### src/rtl/cam_align_pkg.sv
// rtl/cam_align_pkg.sv - shared lane geometry and lane FSM state for the LVDS word aligner
package cam_align_pkg;

   localparam int LANES     = 5;
   localparam int LANE_W    = 8;
   localparam int SYNC_LANE = 4;

   typedef enum logic [2:0] {
      S_IDLE,
      S_WAIT_LOCK,
      S_CHECK,
      S_SLIP,
      S_SETTLE,
      S_DONE,
      S_FAILED
   } lane_state_t;

   function automatic logic state_busy(input lane_state_t s);
      return s inside {S_WAIT_LOCK, S_CHECK, S_SLIP, S_SETTLE};
   endfunction

endpackage

### src/rtl/cam_lane_align.sv
// rtl/cam_lane_align.sv - one lane: registered compare, match/slip/settle counters, bitslip pulse
module cam_lane_align
   import cam_align_pkg::*;
#(
   parameter logic [LANE_W-1:0] TRAIN_WORD    = 8'h3A,
   parameter int                MATCH_COUNT   = 16,
   parameter int                SETTLE_CYCLES = 4,
   parameter int                MAX_SLIPS     = 8
) (
   input  logic              c,
   input  logic              rst_n,
   input  logic [LANE_W-1:0] word,
   input  logic              locked,
   input  logic              locked_q,
   input  logic              start,
   output logic              bitslip,
   output logic              done,
   output logic              failed,
   output logic              busy
);

   localparam int MW = $clog2(MATCH_COUNT + 1);
   localparam int SW = $clog2(MAX_SLIPS + 1);
   localparam int TW = (SETTLE_CYCLES > 1) ? $clog2(SETTLE_CYCLES) : 1;

   localparam logic [MW-1:0] MATCH_MAX   = MW'(MATCH_COUNT);
   localparam logic [MW-1:0] MATCH_LAST  = MW'(MATCH_COUNT - 1);
   localparam logic [SW-1:0] SLIP_MAX    = SW'(MAX_SLIPS);
   localparam logic [SW-1:0] SLIP_LAST   = SW'(MAX_SLIPS - 1);
   localparam logic [TW-1:0] SETTLE_LAST = TW'(SETTLE_CYCLES - 1);

   lane_state_t       state, state_d;
   logic [LANE_W-1:0] word_q;
   logic [MW-1:0]     match_cnt, match_d;
   logic [SW-1:0]     slip_cnt, slip_d;
   logic [TW-1:0]     settle_cnt, settle_d;

   always_ff @(posedge c or negedge rst_n) begin
      if (!rst_n) begin
         state      <= S_IDLE;
         word_q     <= '0;
         match_cnt  <= '0;
         slip_cnt   <= '0;
         settle_cnt <= '0;
         bitslip    <= 1'b0;
      end else begin
         state      <= state_d;
         word_q     <= word;
         match_cnt  <= match_d;
         slip_cnt   <= slip_d;
         settle_cnt <= settle_d;
         bitslip    <= (state_d == S_SLIP);
      end
   end

   // Lock loss keeps the slip count: the deserializer retains its slip position.
   always_comb begin
      state_d  = state;
      match_d  = match_cnt;
      slip_d   = slip_cnt;
      settle_d = settle_cnt;
      if (start) begin
         state_d  = S_WAIT_LOCK;
         match_d  = '0;
         slip_d   = '0;
         settle_d = '0;
      end else if (!locked && state != S_IDLE) begin
         state_d  = S_WAIT_LOCK;
         match_d  = '0;
         settle_d = '0;
      end else begin
         case (state)
            S_WAIT_LOCK: begin
               if (locked_q) state_d = S_CHECK;
            end
            S_CHECK: begin
               if (word_q == TRAIN_WORD) begin
                  if (match_cnt != MATCH_MAX) match_d = match_cnt + 1'b1;
                  if (match_cnt >= MATCH_LAST) state_d = S_DONE;
               end else begin
                  match_d = '0;
                  state_d = S_SLIP;
               end
            end
            S_SLIP: begin
               if (slip_cnt != SLIP_MAX) slip_d = slip_cnt + 1'b1;
               settle_d = '0;
               state_d  = (slip_cnt >= SLIP_LAST) ? S_FAILED : S_SETTLE;
            end
            S_SETTLE: begin
               if (settle_cnt >= SETTLE_LAST) state_d = S_CHECK;
               else settle_d = settle_cnt + 1'b1;
            end
            default: ;
         endcase
      end
   end

   assign done   = (state == S_DONE);
   assign failed = (state == S_FAILED);
   assign busy   = state_busy(state);

endmodule

### src/rtl/cam_lvds_align.sv
// rtl/cam_lvds_align.sv - per-camera bitslip controller: five lane aligners plus registered status
module cam_lvds_align
   import cam_align_pkg::*;
#(
   parameter logic [LANE_W-1:0] TRAIN_WORD    = 8'h3A,
   parameter int                MATCH_COUNT   = 16,
   parameter int                SETTLE_CYCLES = 4,
   parameter int                MAX_SLIPS     = 8
) (
   input  logic                     c,
   input  logic                     rst_n,
   input  logic [LANES*LANE_W-1:0]  rxd,
   input  logic                     rx_locked,
   input  logic                     start,
   output logic [LANES-1:0]         bitslip,
   output logic [LANES-1:0]         lane_aligned,
   output logic                     aligned,
   output logic                     fail,
   output logic                     busy
);

   logic             locked_q;
   logic [LANES-1:0] lane_done;
   logic [LANES-1:0] lane_failed;
   logic [LANES-1:0] lane_busy;

   for (genvar k = 0; k < LANES; k++) begin : g_lane
      cam_lane_align #(
         .TRAIN_WORD    (TRAIN_WORD),
         .MATCH_COUNT   (MATCH_COUNT),
         .SETTLE_CYCLES (SETTLE_CYCLES),
         .MAX_SLIPS     (MAX_SLIPS)
      ) u_lane (
         .c        (c),
         .rst_n    (rst_n),
         .word     (rxd[k*LANE_W +: LANE_W]),
         .locked   (rx_locked),
         .locked_q (locked_q),
         .start    (start),
         .bitslip  (bitslip[k]),
         .done     (lane_done[k]),
         .failed   (lane_failed[k]),
         .busy     (lane_busy[k])
      );
   end

   // fail is sticky until the next start; start wins over a lane still reported FAILED.
   always_ff @(posedge c or negedge rst_n) begin
      if (!rst_n) begin
         locked_q     <= 1'b0;
         lane_aligned <= '0;
         aligned      <= 1'b0;
         fail         <= 1'b0;
         busy         <= 1'b0;
      end else begin
         locked_q     <= rx_locked;
         lane_aligned <= lane_done;
         aligned      <= &lane_aligned;
         busy         <= |lane_busy;
         if (start) fail <= 1'b0;
         else if (|lane_failed) fail <= 1'b1;
      end
   end

endmodule
### config.mk
export PLATFORM = asap7
export DESIGN_NAME = cam_lvds_align
export DESIGN_NICKNAME = d
export VERILOG_FILES = /design/src/rtl/cam_align_pkg.sv /design/src/rtl/cam_lane_align.sv /design/src/rtl/cam_lvds_align.sv
export SDC_FILE = /design/constraint.sdc
export NUM_CORES = 1
export LEC_CHECK = 0
export ABC_CLOCK_PERIOD_IN_PS = 481
export BUFFER_PORTS_ARGS = -buffer_cell BUFx3_ASAP7_75t_R
export CAP_MARGIN = 10
export CORE_AREA = 1 1 13.7 13.9
export CORNER = WC
export CTS_CLUSTER_SIZE = 30
export DETAILED_ROUTE_END_ITERATION = 10
export DIE_AREA = 0 0 14.7 14.9
export HOLD_SLACK_MARGIN = 10.0
export MAX_ROUTING_LAYER = M5
export PLACE_DENSITY_LB_ADDON = 0.12
export SETUP_SLACK_MARGIN = 5.0
export SLEW_MARGIN = 15
export SYNTH_ARGS = -nofsm -noshare
export SYNTH_HDL_FRONTEND = slang
export SYNTH_SLANG_ARGS = --single-unit
### constraint.sdc
# times in ps, capacitances in fF
create_clock -name c -period 481 [get_ports c]
set_input_delay 144.3 -clock c [delete_from_list [all_inputs] [get_ports c]]
set_output_delay 144.3 -clock c [all_outputs]
set_load 0.5 [all_outputs]
==> results.toml, run 1 <==
[run_status]
outcome = "complete, no violations"

[clocking]
clkTransAtPathRegs_ps = 21
cts.sinks = 124
cts_resized = 0
cts.htree.levels = 4
clk_latency_ps = 122
cts_root_buf = "BUFx4"
cts_tree = "done"
numCtsBuffers = 17
postCtsSetupBuffers = 0
cts_hold_buf = 0
clock_path_buffers = 2

[drt]
vias = 6617
wl_m3_um = 854
dr_wl_m4_um = 149
totalWireLength_um = 1660
dr.pass1.iters = 4
first_iter_violations = 193
wl_per_cell_um = 1.76
drtAntennaViolNets = 0
vias_per_cell = 7.02
m2_length_um = 592
drc = 0

[placed_design]
place.gp.congestion = 0.645
hpwl_um = 1230
dp_cells = 911
place_area_um2 = 107
io_buffers = 56
pre_cts_ws_ps = 30.9

[yosys]
yosysUniqueCellTypes = 41
async_flop_share = 1.00
synth-seq-cells = 124
synth_area_um2 = 95.0
syn_inst = 657
synth-seq-area-share = 0.495
synthFlopType = "DFFASRHQNx1"
yosys_warnings = 1
syn_avg_cell_area_um2 = 0.145

[timing]
fin_hold_ws_ps = 20.1
finalHoldViolCount = 0
slew_violations = 0
period_minus_slack_ps = 434
fin_crit_sh = 0.903
max-slew-margin-rel = 0.493
worst_pin_slew_ps = 162
fin_tns_setup_ps = 0
setup_ws_ps = 46.6
setup-violations-final = 0
clock.fmax_ghz = 2.30
clock_skew_ps = 7.55
rsz0062_at_grt = "no"

[worst_setup_path]
crit_type = "flop to flop"
startpoint_type = "flop"
worst-path-max-fanout = 12
path_buf_inv = 1
cp_cell_sequence = "INVx2 -> AND3x1 -> OA31x2 -> OA21x2 -> OA211x2"
slowest_stage = "DFFASRHQNx1"
crit_path_max_incr_delay_ps = 123
arrival_ps = 522
worstSetupEndpointType = "flop"
required_ps = 568
cpLargestDelayFamily = "compound AO/OA/AOI/OAI gates"

[finish]
drive_above_1_share = 0.255
final_area_um2 = 112
area_growth_pct = 17.6
final_util = 0.697
final_cells = 942
final_nets = 880
fillers = 836
antenna_cells = 0

[global_routing]
grt_pass1_wl_um = 2760
grt_usage = 0.125
grt_pass1_vias = 6103
grt_max_degree = 55
grt-ovfl-total = 0

[die]
die_area_um2 = 219
core_area_um2 = 160
rows = 47
num_io_pins = 57
start_util = 0.593
fp.dieH_um = 14.9
chipWidth_um = 14.7

[pwr]
internal-power_uw = 357
ir_worst_vdd_uv = 2090
swShare = 0.267
pwr-share-seq = 0.352
p_per_area_mw_per_mm2 = 4370
p_comb_frac = 0.122
p_switching_uw = 130
p_total_uw = 489
p_leak_nw = 1140
pwr-share-clk = 0.526

[worst_hold_path]
hold_class = "input port to flop"

[run]
drv_cap = 0
==> per-layer routing <==
metal  GRT usage  vias up  share of wire
M2         0.223     3635           0.36
M4        0.0232       56          0.090
M1             -     2504              -
M7             -        -              0
M3         0.192      422           0.52
M5        0.0339        0          0.035
M6             -        0              0
==> kinds of logic (layout without fill, tap and decap cells) <==
family	Yosys count	after routing	synth area share
and+or+nand+nor	228	228	0.223
xor gates and xnor gates	7	7	0.0118
buffers and inverters	141	209	0.0845
DFF	124	124	0.495
other	1	124	0.000460
AOI/OAI and AO/OA	156	156	0.185
==> registers in the layout, indices dropped and copies added, names as in the netlist <==
name                      cells
busy                          1
g_lane.u_lane.slip_cnt       20
locked_q                      1
g_lane.u_lane.state          15
fail                          1
g_lane.u_lane.match_cnt      25
g_lane.u_lane.settle_cnt     10
lane_aligned                  5
g_lane.u_lane.word_q         40
aligned                       1
g_lane.u_lane.bitslip         5
==> Yosys cell counts, drive strengths merged, types with 6 or more instances <==
cell type,count,share of area
OR3,51,0.047
DFFASRHQN,124,0.49
NAND2,25,0.023
OR2,7,0.0067
AND4,25,0.027
AOI21,22,0.027
AO32,6,0.0074
AND2,18,0.017
OAI21,18,0.022
OA211,9,0.011
OR4,26,0.028
AND3,42,0.039
BUF,45,0.039
INV,96,0.045
NOR2,23,0.021
AO21,41,0.038
OA21,40,0.043
==> cell type report <==
cell class              count  area [um^2]  share of cell area
tie cells                 124         5.42              0.0485
inverters                  96         4.32              0.0386
flip-flops and latches    124         47.0               0.420
well taps                  94         2.74              0.0245
clock inverters             3        0.233             0.00209
repair buffers             82         7.09              0.0634
clock buffers              28         5.03              0.0450
multi-input cells         391         40.0               0.357
==> power by group through the flow <==
stage          logic [mW]  registers [mW]  clock network (mW)
4_1_cts            0.0592           0.172               0.260
3_5_place_dp       0.0590           0.175                   0
2_1_floorplan      0.0476           0.171                   0
3_3_place_gp       0.0583           0.175                   0
6_report           0.0596           0.172               0.257
5_1_grt            0.0630           0.173               0.269
==> placed cells by master (no fill, tap or decap), drive strengths merged, types with 7 or more instances in the layout <==
| cell | instances |
|---|---|
| AND2 | 18 |
| OAI21 | 18 |
| OR4 | 26 |
| NAND2 | 25 |
| OR3 | 51 |
| OA21 | 40 |
| AOI21 | 22 |
| AND3 | 42 |
| OA211 | 9 |
| DFFASRHQN | 124 |
| INV | 99 |
| AND4 | 25 |
| OR2 | 7 |
| TIEHI | 124 |
| NOR2 | 23 |
| BUF | 110 |
| AO21 | 41 |
==> worst register-to-register path, stage by stage (launching register included) <==
cell and delay [ps]:
DFFASRHQNx1 123, INVx2 41, AND3x1 99, OA31x2 67
OA21x2 32, OA211x2 38
==> worst paths after layout <==
| check | slack, ps | end | cells after the start | start |
|---|---|---|---|---|
| setup / recovery | 47 | g_lane[0].u_lane.bitslip | 5 | g_lane[0].u_lane.state[1] |
| hold / removal | 20 | g_lane[1].u_lane.word_q[5] | 1 | rxd[13] |
| setup reg to reg | 47 | g_lane[0].u_lane.bitslip | 5 | g_lane[0].u_lane.state[1] |
| hold reg to reg | 101 | aligned | 2 | lane_aligned[4] |
| max in group asynchronous | 284 | g_lane[4].u_lane.word_q[7] | 2 | rst_n |
| min in group asynchronous | 49 | g_lane[2].u_lane.match_cnt[3] | 1 | rst_n |
(Power assumes the default switching activity.)
==> run 2: changes to the inputs <==
--- a/config.mk
+++ b/config.mk
@@ -8,11 +8,11 @@
 export ABC_CLOCK_PERIOD_IN_PS = 481
 export BUFFER_PORTS_ARGS = -buffer_cell BUFx3_ASAP7_75t_R
 export CAP_MARGIN = 10
-export CORE_AREA = 1 1 13.7 13.9
+export CORE_AREA = 1 1 16.6 16.8
 export CORNER = WC
 export CTS_CLUSTER_SIZE = 30
 export DETAILED_ROUTE_END_ITERATION = 10
-export DIE_AREA = 0 0 14.7 14.9
+export DIE_AREA = 0 0 17.6 17.8
 export HOLD_SLACK_MARGIN = 10.0
 export MAX_ROUTING_LAYER = M5
 export PLACE_DENSITY_LB_ADDON = 0.12
==> results.toml, run 2 (same netlist as run 1, synthesis figures left out) <==
[die]
fp.dieH_um = 17.8
rows = 58
start_util = 0.390
chipWidth_um = 17.6
core_area_um2 = 244
num_io_pins = 57
die_area_um2 = 313

[drt]
dr_wl_m4_um = 93
wl_per_cell_um = 1.79
m2_length_um = 701
first_iter_violations = 204
dr.pass1.iters = 2
vias_per_cell = 6.68
totalWireLength_um = 1730
vias = 6476
wl_m3_um = 883
drtAntennaViolNets = 0
drc = 0

[finish]
antenna_cells = 0
top_regs = "g_lane.u_lane.word_q: 40 flops, g_lane.u_lane.match_cnt: 25 flops, g_lane.u_lane.slip_cnt: 20 flops"
largest_register = "g_lane.u_lane.word_q"
drive_above_1_share = 0.259
largest_reg_flops = 40
final_cell_mix = "124 x DFFASRHQNx1, 124 x TIEHIx1, 88 x INVx1, 57 x BUFx3, 51 x OR3x1"
area_growth_pct = 18.8
final_nets = 884

[global_routing]
grt_usage = 0.0901
grt_pass1_vias = 6196
grt-ovfl-total = 0
grt_max_degree = 39
grt_pass1_wl_um = 2880

[clocking]
cts.htree.levels = 4
clk_latency_ps = 122
postCtsSetupBuffers = 0
cts_tree = "done"
cts_resized = 0
cts_root_buf = "BUFx4"
clock_path_buffers = 2
numCtsBuffers = 17
cts.sinks = 124
clkTransAtPathRegs_ps = 23

[worst_setup_path]
timing.rr.start = "g_lane[4].u_lane.state[2]"
required_ps = 569
slowest_stage = "DFFASRHQNx1"
rrSetupSlack_ps = 54
startpoint_type = "flop"
crit_type = "flop to flop"
reg2reg_depth = 5
worst-path-max-fanout = 8
worstSetupEndpointType = "flop"
crit_path_max_incr_delay_ps = 127
cp_cell_sequence = "INVx1 -> OR4x1 -> OR4x1 -> XNOR2x2 -> AND2x2"
cpMostUsedCell = "OR4x1"
rr_endpoint = "g_lane[4].u_lane.slip_cnt[3]"
arrival_ps = 514

[timing]
setup_ws_ps = 54.2
worst_pin_slew_ps = 141
rsz0062_at_grt = "no"
clock_skew_ps = 8.53
slew_violations = 0
fin_crit_sh = 0.887
clock.fmax_ghz = 2.34
max-slew-margin-rel = 0.559
finalHoldViolCount = 0
fin_tns_setup_ps = 0
setup-violations-final = 0
period_minus_slack_ps = 427

[worst_hold_path]
hold_depth = 1
hp-start = "rxd[22]"
holdPathEnd = "g_lane[2].u_lane.word_q[6]"
hold_class = "input port to flop"

[pwr]
p_total_uw = 491
p_per_area_mw_per_mm2 = 4350
p_leak_nw = 1150
ir_worst_vdd_uv = 1680

[placed_design]
place.gp.congestion = 0.601
pre_cts_ws_ps = 31.0
io_buffers = 56
hpwl_um = 1270

[run]
drv_cap = 0

[run_status]
outcome = "complete, no violations"
run 2: cell count changes in the layout (fill, tap and decap cells not counted), sizes merged:
| cell | change |
|---|---|
| BUF | -2 |
| CKINVDC | +1 |
| INV | +6 |
run 2: per-layer routing:
| layer | share of wire | global-route usage | up-vias |
|---|---|---|---|
| M4 | 0.054 | 0.0154 | 51 |
| M6 | 0 | - | 0 |
| M1 | - | - | 2513 |
| M7 | 0 | - | - |
| M2 | 0.40 | 0.163 | 3646 |
| M3 | 0.51 | 0.139 | 266 |
| M5 | 0.032 | 0.0229 | 0 |
run 2: per-stage QoR:
step,instance area (um^2),std cells,hold slack (ps),utilization
after floorplan,100,780,91.4,-
after global placement,107,936,97.0,0.441
after detailed placement,107,936,96.0,0.441
after CTS,113,968,15.0,0.463
after global routing,113,969,10.1,0.464
final,113,969,19.8,0.464
run 2: final cells by class:
cell class | instances | area [um^2]
fill | 1246 | 131
sequential | 124 | 47.0
multi-input combinational | 391 | 40.0
timing repair buffer | 86 | 7.36
tie | 124 | 5.42
clock buffer | 22 | 4.33
inverter | 96 | 4.32
tap | 116 | 3.38
clock inverter | 10 | 1.14
run 2: power breakdown:
group	switching (mW)	internal [mW]	total (mW)	leakage [nW]
sequential	0.00635	0.165	0.171	260
combinational	0.0347	0.0251	0.0606	785
clock	0.105	0.154	0.260	104
total	0.146	0.344	0.491	1150
run 2: how the worst max path moves through the flow:
stage / from / endpoint / slack [ps] / cells past startpoint
after detailed placement: rx_locked / g_lane[0].u_lane.slip_cnt[3] / 31 / 6
after global placement: rx_locked / g_lane[0].u_lane.slip_cnt[3] / 35 / 6
after CTS: g_lane[4].u_lane.state[2] / g_lane[4].u_lane.slip_cnt[3] / 58 / 5
final: g_lane[4].u_lane.state[2] / g_lane[4].u_lane.slip_cnt[3] / 54 / 5
after floorplan: rx_locked / g_lane[2].u_lane.slip_cnt[2] / 32 / 6
after global routing: g_lane[1].u_lane.state[0] / g_lane[1].u_lane.match_cnt[4] / 46 / 5
run 2: critical path, delay by kind of cell, from the launching register on:
| family | cells | cell delay (ps) |
|---|---|---|
| buffers and inverters | 1 | 34 |
| and+or+nand+nor | 3 | 183 |
| DFF | 1 | 127 |
| xor gates and xnor gates | 1 | 48 |
run 2: repair_timing:
item / in CTS / in global routing
setup endpoints to repair: 0 / 0
endpoints found under the hold margin: 0 / 1
hold buffers: 0 / 1
